<file path="config.mk">
export PLATFORM = ihp-sg13g2
export DESIGN_NAME = route_compute_xy
export DESIGN_NICKNAME = d
export VERILOG_FILES = /design/src/rtl/route_compute_xy.sv
export SDC_FILE = /design/constraint.sdc
export NUM_CORES = 1
export LEC_CHECK = 0
export ABC_AREA = 1
export ABC_CLOCK_PERIOD_IN_PS = 2600
export BUFFER_PORTS_ARGS = -buffer_cell sg13g2_buf_2
export CAP_MARGIN = 25
export CORE_ASPECT_RATIO = 0.9
export CORE_MARGIN = 24
export CORE_UTILIZATION = 35
export CTS_CLUSTER_SIZE = 8
export DETAILED_ROUTE_END_ITERATION = 8
export PLACE_DENSITY = 0.62
export SLEW_MARGIN = 10
export SYNTH_ARGS = -nofsm -noshare
export SYNTH_HDL_FRONTEND = slang
export SYNTH_SLANG_ARGS = --single-unit
</file>
<file path="constraint.sdc">
create_clock -name clk -period 2.6 [get_ports clk]
set_clock_uncertainty 0.1 [all_clocks]
set_input_delay 0.52 -clock clk [delete_from_list [all_inputs] [get_ports clk]]
set_output_delay 0.52 -clock clk [all_outputs]
set_load 0.05 [all_outputs]
</file>
<file path="src/rtl/route_compute_xy.sv">
// Per-channel XY (dimension-order) route computation with one registered
// output stage per channel and a per-channel count of LOCAL deliveries.
module route_compute_xy #(
    parameter int unsigned NUM_CH  = 3,
    parameter int unsigned DATA_W  = 40,
    parameter int unsigned COORD_W = 1
) (
    input  logic                     clk,
    input  logic                     rst_n,
    input  logic [2*COORD_W-1:0]     current_location,
    input  logic [NUM_CH-1:0]        in_valid,
    output logic [NUM_CH-1:0]        in_ready,
    input  logic [NUM_CH*DATA_W-1:0] din,
    output logic [NUM_CH-1:0]        out_valid,
    input  logic [NUM_CH-1:0]        out_ready,
    output logic [NUM_CH*3-1:0]      dout_dir,
    output logic [NUM_CH*DATA_W-1:0] dout_data,
    output logic [NUM_CH*16-1:0]     pkt_cnt
);

    localparam int unsigned LOC_W = 2 * COORD_W;
    localparam int unsigned DIR_W = 3;
    localparam int unsigned CNT_W = 16;

    localparam logic [DIR_W-1:0] DIR_NONE  = 3'b000;
    localparam logic [DIR_W-1:0] DIR_XPOS  = 3'b001;
    localparam logic [DIR_W-1:0] DIR_XNEG  = 3'b010;
    localparam logic [DIR_W-1:0] DIR_YPOS  = 3'b011;
    localparam logic [DIR_W-1:0] DIR_YNEG  = 3'b100;
    localparam logic [DIR_W-1:0] DIR_LOCAL = 3'b101;

    // X is resolved fully before Y; equal coordinates mean the packet is home.
    function automatic logic [DIR_W-1:0] route_dir(input logic [LOC_W-1:0] dest,
                                                   input logic [LOC_W-1:0] cur);
        logic [COORD_W-1:0] dx, dy, cx, cy;
        logic [DIR_W-1:0]   dir;
        dx  = dest[LOC_W-1 -: COORD_W];
        dy  = dest[COORD_W-1:0];
        cx  = cur[LOC_W-1 -: COORD_W];
        cy  = cur[COORD_W-1:0];
        dir = DIR_NONE;
        if (dx > cx)      dir = DIR_XPOS;
        else if (dx < cx) dir = DIR_XNEG;
        else if (dy > cy) dir = DIR_YPOS;
        else if (dy < cy) dir = DIR_YNEG;
        else              dir = DIR_LOCAL;
        return dir;
    endfunction

    logic [NUM_CH*DIR_W-1:0] dir_c;
    logic [NUM_CH-1:0]       take_c;
    logic [NUM_CH-1:0]       deliver_c;

    // Handshake decode: a slot accepts when empty or draining this cycle.
    always_comb begin
        in_ready  = ~out_valid | out_ready;
        take_c    = in_valid & in_ready;
        deliver_c = out_valid & out_ready;
    end

    // Direction for each channel's incoming packet, from the destination field.
    always_comb begin
        dir_c = '0;
        for (int unsigned i = 0; i < NUM_CH; i++) begin
            dir_c[i*DIR_W +: DIR_W] =
                route_dir(din[i*DATA_W + DATA_W - 1 - LOC_W -: LOC_W], current_location);
        end
    end

    // Output stage per channel: load on accept, clear valid on drain, else hold.
    always_ff @(posedge clk or negedge rst_n) begin
        if (!rst_n) begin
            out_valid <= '0;
            dout_dir  <= '0;
            dout_data <= '0;
        end else begin
            for (int unsigned i = 0; i < NUM_CH; i++) begin
                if (take_c[i]) begin
                    out_valid[i]                <= 1'b1;
                    dout_dir[i*DIR_W +: DIR_W]  <= dir_c[i*DIR_W +: DIR_W];
                    dout_data[i*DATA_W +: DATA_W] <= din[i*DATA_W +: DATA_W];
                end else if (deliver_c[i]) begin
                    out_valid[i] <= 1'b0;
                end
            end
        end
    end

    // Count packets handed downstream with a LOCAL direction; wraps naturally.
    always_ff @(posedge clk or negedge rst_n) begin
        if (!rst_n) begin
            pkt_cnt <= '0;
        end else begin
            for (int unsigned i = 0; i < NUM_CH; i++) begin
                if (deliver_c[i] && (dout_dir[i*DIR_W +: DIR_W] == DIR_LOCAL)) begin
                    pkt_cnt[i*CNT_W +: CNT_W] <= pkt_cnt[i*CNT_W +: CNT_W] + CNT_W'(1);
                end
            end
        end
    end

endmodule

</file>
==> results.txt, run 1 <==
Htree depth: 5
Post-synthesis sequential area ratio: 67.6%
Yosys cell types: 22
Pwr per Cell Area: 478 nW/um^2
Setup bufs post-CTS: 0
Highest clock rate: 608 MHz
Netlist Area Pre-Place: 13000 sq um
CP endpoint kind: flip-flop
P_leak: 1290 nW
Final hold vios: 0
CTS Buf Count: 49
Worst EP arrival: 1.79 ns
DRC viols: 0
Wl on Metal2: 15.5 mm
Min cycle time layout: 1.64 ns
Metal4 routed WL: 334 microns
Initial antenna violation count: 0
CP max FO: 5
Final Setup Violations: 0
Via density: 5.48
Hold buffers post-CTS: 0
Layout area overhead: 35.9%
Placed insts: 882
Mapped Nets: 662
Layout fillers: 2026
N_taps: 0
Sum of negative setup slack: 0 ns
Worst hold slack: 0.175 ns
Drt total wl: 31.7 mm
Largest net degree at the start of global routing: 17
Die Y: 231 microns
Per-cell routed wire length: 33.6 microns
Status: finished with violations
Via count: 5164
Starting DRT DRC Count: 179
CTS Buffer Depth: 3
Max-Cap Viols: 0
Share of layout cells above drive strength 1: 39.6%
Overall Global Routing Usage: 7.05%
Register area: 8820 sq um
Synth Flop Type: dfrbpq_1
PortBufs: 312
Number of nets still failing antenna checks after routing: 0
Fin crit share: 63.2%
Die W: 252 microns
Die Area: 58100 sq um
Core Area: 36200 sq um
Global-route wire length before repair: 44.9 mm
Tightest Hold Check Type: reg -> reg
Worst rel slew slack: 87.9%
Largest area contributor in the synthesized netlist: dfrbpq_1
Row cnt: 47
Core Util, Final: 49.0%
Clk sinks: 180
Net count, final: 1063
Post-route non-filler standard cell count: 943
Vias in the first global route: 5740
RSZ-0062 raised after global routing: no
Power, Total: 8.47 mW
Failing checks: max-fanout violations
Slew Viols, Final: 0
Yosys warns: 1
Gr ovfl total: 0
Clock slew at reported path FFs: 0.03 ns
Initial Util: 36.1%
Max-fanout violation count: 1
Worst EP required: 2.75 ns
Synth top area share: 67.6%
Cells after synthesis: 532
Peak supply drop: 0.00528 V
Synth Register Bits: 180
Most frequent cell after synthesis: dfrbpq_1
CTS tree: done
Clk root buf: buf_8
Antenna cells: 0
Skew-Pair Late Insertion Delay: 0.38 ns
Worst-margin pin slew: 0.302 ns
Setup CP Type: reg -> reg
Area contributors post-synth: dfrbpq_1, mux2_1, xnor2_1
Post-Syn Area per Cell: 24.5 sq um
Critical Path Start Type: flip-flop
Area of the multi-input gates: 3840 sq um
Post-CTS sizing: 0
GPL Wtd Cong: 0.592
DR WL Metal3: 15.8 mm
Ports: 313
Synth top cells by count: dfrbpq_1, mux2_1, inv_1, nand2_1, xnor2_1
First drt pass iteration count: 4
DP HPWL: 26.0 mm
## layout make-up
class / instances / share of cell area (%)
Inverter: 46 / 1.50
Clock inverter: 12 / 0.368
Multi-Input combinational cell: 289 / 21.7
Clock buffer: 49 / 8.48
Sequential cell: 180 / 49.7
Timing Repair Buffer: 367 / 18.2
## path summary, 6_finish.rpt
check	start	end	slack (ns)	depth (start not counted)
worst max-delay path	dout_dir[0]$_DFFE_PN0P_	pkt_cnt[15]$_DFFE_PN0P_	0.96	8
worst min-delay path	pkt_cnt[31]$_DFFE_PN0P_	pkt_cnt[31]$_DFFE_PN0P_	0.18	1
worst max register to register	dout_dir[0]$_DFFE_PN0P_	pkt_cnt[15]$_DFFE_PN0P_	0.96	8
worst min register to register	pkt_cnt[31]$_DFFE_PN0P_	pkt_cnt[31]$_DFFE_PN0P_	0.18	1
max in group asynchronous	rst_n	dout_data[57]$_DFFE_PN0P_	1.39	4
min in group asynchronous	rst_n	dout_data[13]$_DFFE_PN0P_	0.47	2
## layer usage
layer	GRT usage, %	part of all wire, %	up-vias
Metal4	0	1.1	0
Metal5	0	0	-
Metal2	15.7	49	2375
Metal3	12.7	50	40
Metal1	-	-	2749
## through the flow
| step | instance area [sq um] | setup WS (ns) |
|---|---|---|
| 6_report | 17700 | 0.956 |
| 5_1_grt | 17700 | 0.791 |
| 4_1_cts | 17700 | 0.919 |
| 3_5_place_dp | 16200 | 0.576 |
| 3_3_place_gp | 16200 | 0.647 |
| 2_1_floorplan | 13000 | 0.832 |
## flip-flops by register name, indices dropped and copies added (netlist names)
| signal | count |
|---|---|
| pkt_cnt | 48 |
| dout_data | 120 |
| dout_dir | 9 |
| out_valid | 3 |
## cell usage in the layout, fill, tap and decap left out, drive strengths merged
| cell | synthesis | final |
|---|---|---|
| a21o | 2 | 2 |
| a21oi | 8 | 8 |
| a22oi | 3 | 3 |
| and3 | 2 | 2 |
| buf | 17 | 416 |
| dfrbpq | 180 | 180 |
| inv | 46 | 58 |
| mux2 | 114 | 114 |
| nand2 | 42 | 42 |
| nand2b | 4 | 4 |
| nand3 | 15 | 15 |
| nand4 | 5 | 5 |
| nor2 | 11 | 11 |
| nor2b | 12 | 12 |
| nor3 | 14 | 14 |
| nor4 | 1 | 1 |
| o21ai | 18 | 18 |
| xnor2 | 30 | 30 |
| xor2 | 8 | 8 |
## logic make-up after synthesis
kind of cell	synth area share [%]
xor gates and xnor gates	4.23
buffers and inverters	2.99
muxes	15.9
DFF	67.6
AOI/OAI and AO/OA	2.25
and+or+nand+nor	7.11
## worst max-delay path, stage by stage, from the launching register on
cell      delay [ns]
dfrbpq_1        0.20
inv_4           0.04
nor4_2          0.29
inv_4           0.07
nor3_2          0.15
nand3_1         0.20
nor3_2          0.21
nand3_1         0.13
xnor2_1         0.11
## where the power goes
part,switching [mW],internal (mW),total [mW]
Clock,0.877,1.84,2.72
Sequential,0.156,4.16,4.31
Combinational,0.965,0.473,1.44
Total,2.00,6.47,8.47
Note: power is estimated with default switching activity, not from simulation.
==> run 2: changes to the inputs <==
--- a/config.mk
+++ b/config.mk
@@ -6,7 +6,7 @@
 export NUM_CORES = 1
 export LEC_CHECK = 0
 export ABC_AREA = 1
-export ABC_CLOCK_PERIOD_IN_PS = 2600
+export ABC_CLOCK_PERIOD_IN_PS = 1500
 export BUFFER_PORTS_ARGS = -buffer_cell sg13g2_buf_2
 export CAP_MARGIN = 25
 export CORE_ASPECT_RATIO = 0.9
@@ -14,7 +14,7 @@
 export CORE_UTILIZATION = 35
 export CTS_CLUSTER_SIZE = 8
 export DETAILED_ROUTE_END_ITERATION = 8
-export PLACE_DENSITY = 0.62
+export PLACE_DENSITY = 0.64
 export SLEW_MARGIN = 10
 export SYNTH_ARGS = -nofsm -noshare
 export SYNTH_HDL_FRONTEND = slang
==> constraint.sdc (replaced) <==
create_clock -name clk -period 1.5 [get_ports clk]
set_clock_uncertainty 0.1 [all_clocks]
set_input_delay 0.3 -clock clk [delete_from_list [all_inputs] [get_ports clk]]
set_output_delay 0.3 -clock clk [all_outputs]
set_load 0.05 [all_outputs]
==> run 2 against run 1 <==
Against the previous run:
- the flow still finishes with violations (max-fanout violations)
- count of clock-buffer cells in the layout unchanged
- combinational power increased by 87%
- non-clock buffer count increased by 86
- sequential cell count unchanged
- routed wire length increased by 6.2%
- global-route usage increased by 0.19 points
==> results.txt, run 2 (synthesis results as in run 1) <==
Status: finished with violations
Failing checks: max-fanout violations
Row cnt: 47 (unchanged)
Setup CP Type: reg -> reg
Skew-Pair Late Insertion Delay: 0.37 ns (about the same)
CTS Buffer Depth: 3 (unchanged)
Min cycle time layout: 1.46 ns (-0.186 ns)
Die Y: 231 microns (unchanged)
Pwr per Cell Area: 782 nW/um^2 (+64%)
CP Depth: 8 (unchanged)
Top reg by flops: dout_data
Initial Util: 36.1% (unchanged)
DP HPWL: 26.4 mm (+1.4%)
Critical Path Start Type: flip-flop
Die W: 252 microns (unchanged)
Wl on Metal2: 17.5 mm (+13%)
Fin crit share: 97.2% (+34 points)
Core Area: 36200 sq um (unchanged)
Critical Path Start: pkt_cnt[0]$_DFFE_PN0P_
CP max FO: 5 (unchanged)
Die Area: 58100 sq um (unchanged)
Crit-path cells: nand2_2 > nor3_2 > nand4_1 > nor3_2 > nand3_1 > nor3_2 > nand3_1 > xnor2_1
Logic pwr share: 18.1% (+1.1 points)
Max-fanout violation count: 1 (unchanged)
Most common cell after layout, fill and taps aside: buf_2
P_sw: 3.52 mW (+76%)
CTS tree: done
Core Util, Final: 52.7% (+3.6 points)
CP endpoint kind: flip-flop
N_taps: 0 (unchanged)
Seq pwr share: 50.3% (-0.6 points)
Overall Global Routing Usage: 7.24% (+0.19 points)
Clock power frac: 31.6% (-0.5 points)
Via density: 5.41 (-1.1%)
Int Pwr: 11.4 mW (+76%)
Clk sinks: 180 (unchanged)
Net count, final: 1149 (+8.1%)
Top Family by Delay on Critical Path: simple AND/OR/NAND/NOR gates
Max-Cap Viols: 0 (unchanged)
RR Endpoint: pkt_cnt[15]$_DFFE_PN0P_
Clock slew at reported path FFs: 0.03 ns (about the same)
Worst EP required: 1.65 ns (-1.10 ns)
Crit path buf inv count: 0 (-2)
Worst R2R Path Depth: 8 (unchanged)
Drt total wl: 33.7 mm (+6.2%)
Layout fillers: 1924 (-5.0%)
Htree depth: 5 (unchanged)
Largest net degree at the start of global routing: 17 (unchanged)
Global-route wire length before repair: 46.5 mm (+3.5%)
DRC viols: 0 (unchanged)
Clk root buf: buf_8
Max FFs per register: 120 (unchanged)
DR WL Metal3: 15.6 mm (-1.3%)
Antenna cells: 0 (unchanged)
Switching share of total power: 23.7% (+0.068 points)
Share of layout cells above drive strength 1: 41.5% (+1.9 points)
Highest-delay cell along the critical path: dfrbpq_2
Starting DRT DRC Count: 150 (-16%)
Final Setup Violations: 0 (unchanged)
GPL Wtd Cong: 0.595 (+0.56%)
P_leak: 1240 nW (-3.9%)
Gr ovfl total: 0 (unchanged)
Peak supply drop: 0.0169 V (+220%)
Most frequent cells in the layout: buf_2, dfrbpq_1, mux2_1
Final hold vios: 0 (unchanged)
Initial antenna violation count: 0 (unchanged)
FF-to-FF Start: pkt_cnt[0]$_DFFE_PN0P_
First drt pass iteration count: 4 (unchanged)
Slew Viols, Final: 0 (unchanged)
Delay of the slowest critical-path stage: 0.20 ns (-0.09 ns)
Worst rel slew slack: 91.4% (+3.5 points)
Worst hold slack: 0.0258 ns (-0.150 ns)
Worst-margin pin slew: 0.215 ns (-0.0869 ns)
Vias in the first global route: 6042 (+5.3%)
Worst EP arrival: 1.60 ns (-0.19 ns)
Number of nets still failing antenna checks after routing: 0 (unchanged)
Highest clock rate: 686 MHz (+13%)
Via count: 5571 (+7.9%)
Tightest Hold Check Type: in -> reg
CP most frequent cell: nor3_2
CTS Buf Count: 49 (unchanged)
Metal4 routed WL: 558 microns (+67%)
Reg2Reg Setup Slack: 0.04 ns (-0.91 ns)
PortBufs: 312 (unchanged)
RSZ-0062 raised after global routing: yes
Ports: 313 (unchanged)
Top Registers: dout_data (120), pkt_cnt (48), dout_dir (9)
Layout area overhead: 45.9%
CP Capture Point: pkt_cnt[15]$_DFFE_PN0P_
Per-cell routed wire length: 32.7 microns (-2.6%)
## run 2: changes by cell type in the layout (fill, tap and decap cells not counted)
cell | previous run | this run
nand2_1 | 39 | 38
buf_4 | 0 | 4
dfrbpq_2 | 0 | 12
nor3_1 | 11 | 4
dfrbpq_1 | 180 | 168
dlygate4sd3_1 | 0 | 47
buf_8 | 33 | 40
nor3_2 | 3 | 10
buf_1 | 53 | 59
buf_2 | 314 | 336
inv_1 | 55 | 54
inv_2 | 0 | 1
nand2_2 | 3 | 4
## run 2: worst min-delay path by stage
stage	start	end	slack [ns]	cells after the start
2_1_floorplan	pkt_cnt[0]$_DFFE_PN0P_	pkt_cnt[0]$_DFFE_PN0P_	0.26	1
3_3_place_gp	pkt_cnt[47]$_DFFE_PN0P_	pkt_cnt[47]$_DFFE_PN0P_	0.17	1
3_5_place_dp	pkt_cnt[31]$_DFFE_PN0P_	pkt_cnt[31]$_DFFE_PN0P_	0.17	1
4_1_cts	din[29]	dout_data[29]$_DFFE_PN0P_	0.0003	2
5_1_grt	din[107]	dout_data[107]$_DFFE_PN0P_	0.00009	2
6_report	din[92]	dout_data[92]$_DFFE_PN0P_	0.03	2
## run 2: cell type report
cell class,count,area [sq um],area share [%]
timing repair buffer,453,4470,23.5
sequential,180,8840,46.4
inverter,46,269,1.41
clock buffer,49,1500,7.90
clock inverter,12,65.3,0.343
multi-input combinational,289,3900,20.5
## run 2: routing by layer
| metal | vias up | share of wire (%) | GRT usage (%) |
|---|---|---|---|
| Metal4 | 0 | 1.7 | 0 |
| Metal1 | 2912 | - | - |
| Metal2 | 2598 | 52 | 16.5 |
| Metal3 | 61 | 46 | 12.7 |
| Metal5 | - | 0 | 0 |
## run 2: power groups by stage
stage,registers (mW),clock network [mW],logic [mW]
after CTS,7.50,4.78,2.62
after global routing,7.55,4.98,2.83
after global placement,7.54,0,2.58
after floorplan,8.59,0,0.529
after detailed placement,7.53,0,2.59
final,7.50,4.70,2.69
## run 2: through the flow
stage          setup WS (ns)  setup TNS, ns  instances  total power [mW]  area [sq um]
2_1_floorplan        -0.0460        -0.0462        532              9.11         13100
3_3_place_gp          0.0294              0        908              10.1         16600
3_5_place_dp         0.00869              0        908              10.1         16600
4_1_cts               0.0344              0        987              14.9         18400
5_1_grt              -0.0682         -0.226       1029              15.4         19000
6_report              0.0423              0       1029              14.9         19000
## run 2: worst register-to-register path, delay by kind of cell, from the launching register on
family,cells,stage delay (ns)
XOR/XNOR,1,0.11
AND/OR/NAND/NOR,7,0.94
flip-flops,1,0.20
## run 2: what timing repair did
| action | 4_1_cts | 5_1_grt |
|---|---|---|
| gates resized for setup | 1 | 8 |
| hold buffers | 18 | 29 |
| endpoints found under the hold margin | 18 | 29 |
| setup endpoints to repair | 1 | 11 |
| pin swaps | 0 | 7 |
| setup buffers | 0 | 13 |
==> run 3: changes to the inputs <==
--- a/config.mk
+++ b/config.mk
@@ -6,15 +6,17 @@
 export NUM_CORES = 1
 export LEC_CHECK = 0
 export ABC_AREA = 1
-export ABC_CLOCK_PERIOD_IN_PS = 1500
+export ABC_CLOCK_PERIOD_IN_PS = 1400
 export BUFFER_PORTS_ARGS = -buffer_cell sg13g2_buf_2
 export CAP_MARGIN = 25
+export CELL_PAD_IN_SITES_DETAIL_PLACEMENT = 1
+export CELL_PAD_IN_SITES_GLOBAL_PLACEMENT = 1
 export CORE_ASPECT_RATIO = 0.9
 export CORE_MARGIN = 24
 export CORE_UTILIZATION = 35
 export CTS_CLUSTER_SIZE = 8
 export DETAILED_ROUTE_END_ITERATION = 8
-export PLACE_DENSITY = 0.64
+export PLACE_DENSITY = 0.74
 export SLEW_MARGIN = 10
 export SYNTH_ARGS = -nofsm -noshare
 export SYNTH_HDL_FRONTEND = slang
==> constraint.sdc (replaced) <==
create_clock -name clk -period 1.4 [get_ports clk]
set_clock_uncertainty 0.1 [all_clocks]
set_input_delay 0.28 -clock clk [delete_from_list [all_inputs] [get_ports clk]]
set_output_delay 0.28 -clock clk [all_outputs]
set_load 0.05 [all_outputs]
==> run 3 against run 2 <==
Against the previous run:
- count of clock-buffer cells in the layout up 1
- final area up 6.0%
- total power up 8.8%
- the flow finishes with violations (max-fanout violations, negative setup slack)
- hold slack worse by 0.0034 ns
==> results.txt, run 3 (synthesis results as in run 1) <==
Status: finished with violations
Failing checks: max-fanout violations, negative setup slack
Skew-Pair Late Insertion Delay: 0.37 ns (about the same)
DP HPWL: 28.2 mm (+6.8%)
CP endpoint kind: flip-flop
Most frequent cells in the layout: buf_2, dfrbpq_1, mux2_1
Top reg by flops: dout_data
Net count, final: 1210 (+5.3%)
Peak supply drop: 0.0137 V (-19%)
Core Area: 36200 sq um (unchanged)
Vias in the first global route: 6653 (+10%)
Initial antenna violation count: 0 (unchanged)
Highest clock rate: 684 MHz (-0.24%)
Worst EP required: 1.54 ns (-0.11 ns)
Reg2Reg Setup Slack: -0.06 ns (-0.10 ns)
Clock slew at reported path FFs: 0.03 ns (about the same)
RSZ-0062 raised after global routing: yes
Row cnt: 47 (unchanged)
Setup CP Type: reg -> reg
Antenna cells: 0 (unchanged)
N_taps: 0 (unchanged)
CTS Buffer Depth: 3 (unchanged)
Via count: 5956 (+6.9%)
Worst setup slack after layout: -0.0612 ns (-0.103 ns)
Worst EP arrival: 1.60 ns (about the same)
Final hold vios: 0 (unchanged)
Top Family by Delay on Critical Path: simple AND/OR/NAND/NOR gates
Die Y: 231 microns (unchanged)
Largest net degree at the start of global routing: 17 (unchanged)
Critical Path Start Type: flip-flop
Die W: 252 microns (unchanged)
Highest-delay cell along the critical path: nor3_2
CTS tree: done
Per-cell routed wire length: 35.3 microns (+8.0%)
Crit path buf inv count: 0 (unchanged)
Layout fillers: 2167 (+13%)
Max FFs per register: 120 (unchanged)
Pwr per Cell Area: 803 nW/um^2 (+2.7%)
Number of nets still failing antenna checks after routing: 0 (unchanged)
Drt total wl: 38.5 mm (+14%)
First drt pass iteration count: 4 (unchanged)
Ports: 313 (unchanged)
Tightest Hold Check Type: in -> reg
Top Registers: dout_data (120), pkt_cnt (48), dout_dir (9)
Layout area overhead: 54.7%
DRC viols: 0 (unchanged)
Starting DRT DRC Count: 285 (+90%)
Gr ovfl total: 0 (unchanged)
Clk root buf: buf_8
Min cycle time layout: 1.46 ns (+0.00347 ns)
Via density: 5.46 (+0.84%)
PortBufs: 312 (unchanged)
Clk sinks: 180 (unchanged)
GPL Wtd Cong: 0.598 (+0.50%)
Worst-margin pin slew: 0.240 ns (+0.0246 ns)
CP max FO: 4 (-1)
Global-route wire length before repair: 55.6 mm (+20%)
Initial Util: 36.1% (unchanged)
Die Area: 58100 sq um (unchanged)
Most common cell after layout, fill and taps aside: buf_2
Slew Viols, Final: 0 (unchanged)
Delay of the slowest critical-path stage: 0.19 ns (about the same)
P_leak: 1090 nW (-12%)
Overall Global Routing Usage: 8.67% (+1.4 points)
Final Setup Violations: 7 (+7)
CTS Buf Count: 49 (unchanged)
Fin crit share: 104% (+7.2 points)
Htree depth: 5 (unchanged)
CP most frequent cell: nor3_2
Max-Cap Viols: 0 (unchanged)
Crit-path cells: nand2_2 > nor3_2 > nand4_1 > nor3_2 > nand3_1 > nor3_2 > nand3_1 > xnor2_1
Core Util, Final: 55.8% (+3.2 points)
Power, Total: 16.2 mW (+8.8%)
Worst rel slew slack: 90.4% (-0.98 points)
Share of layout cells above drive strength 1: 40.1% (-1.4 points)
Max-fanout violation count: 1 (unchanged)
==> run 3: metrics by stage <==
| stage | setup TNS, ns | cells | area [sq um] | hold slack, ns | setup slack, ns |
|---|---|---|---|---|---|
| 6_report | -0.188 | 1091 | 20200 | 0.0224 | -0.0612 |
| 5_1_grt | -1.43 | 1091 | 20200 | 0.00146 | -0.198 |
| 4_1_cts | -0.0528 | 1075 | 20000 | 0.0000993 | -0.0366 |
| 3_5_place_dp | -0.506 | 909 | 16700 | 0.175 | -0.129 |
| 3_3_place_gp | -0.183 | 909 | 16700 | 0.173 | -0.0718 |
| 2_1_floorplan | -0.404 | 532 | 13100 | 0.254 | -0.146 |
==> run 3: worst register-to-register path, delay by kind of cell (launching register included) <==
kind / cells / stage delay, ns
XOR/XNOR: 1 / 0.12
flip-flops: 1 / 0.18
AND/OR/NAND/NOR: 7 / 0.93
==> run 3: layout make-up <==
class                           count  area [sq um]  area share, %
Timing Repair Buffer              514          5560           27.5
Multi-Input combinational cell    289          3920           19.4
Inverter                           46           270           1.34
Clock inverter                     12          65.3          0.324
Sequential cell                   180          8850           43.9
Clock buffer                       50          1510           7.49
==> run 3: final timing paths <==
check,from,to,depth (start not counted)
max,pkt_cnt[32]$_DFFE_PN0P_,pkt_cnt[47]$_DFFE_PN0P_,8
min,din[45],dout_data[45]$_DFFE_PN0P_,2
max reg2reg,pkt_cnt[32]$_DFFE_PN0P_,pkt_cnt[47]$_DFFE_PN0P_,8
min reg2reg,pkt_cnt[47]$_DFFE_PN0P_,pkt_cnt[47]$_DFFE_PN0P_,1
max in group asynchronous,rst_n,dout_data[79]$_DFFE_PN0P_,4
min in group asynchronous,rst_n,pkt_cnt[13]$_DFFE_PN0P_,2
==> run 3: where the power goes <==
| group | internal (mW) | switching, mW | total (mW) |
|---|---|---|---|
| Combinational | 1.15 | 1.95 | 3.10 |
| Clock | 3.42 | 1.64 | 5.07 |
| Sequential | 7.76 | 0.282 | 8.04 |
==> run 3: repair_timing <==
item / 4_1_cts / 5_1_grt
pin swaps: 0 / 13
hold buffers: 102 / 7
setup buffers: 2 / 9
gates resized for setup: 4 / 10
endpoints found under the setup margin: 6 / 14
hold endpoints to repair: 102 / 7
==> run 3: layer usage <==
| metal | vias to the layer above | global-route usage [%] | wire length [microns] |
|---|---|---|---|
| Metal3 | 68 | 12.8 | 15500 |
| Metal5 | - | 0 | 0 |
| Metal4 | 0 | 0.213 | 703 |
| Metal2 | 2846 | 22.6 | 22400 |
| Metal1 | 3042 | - | - |
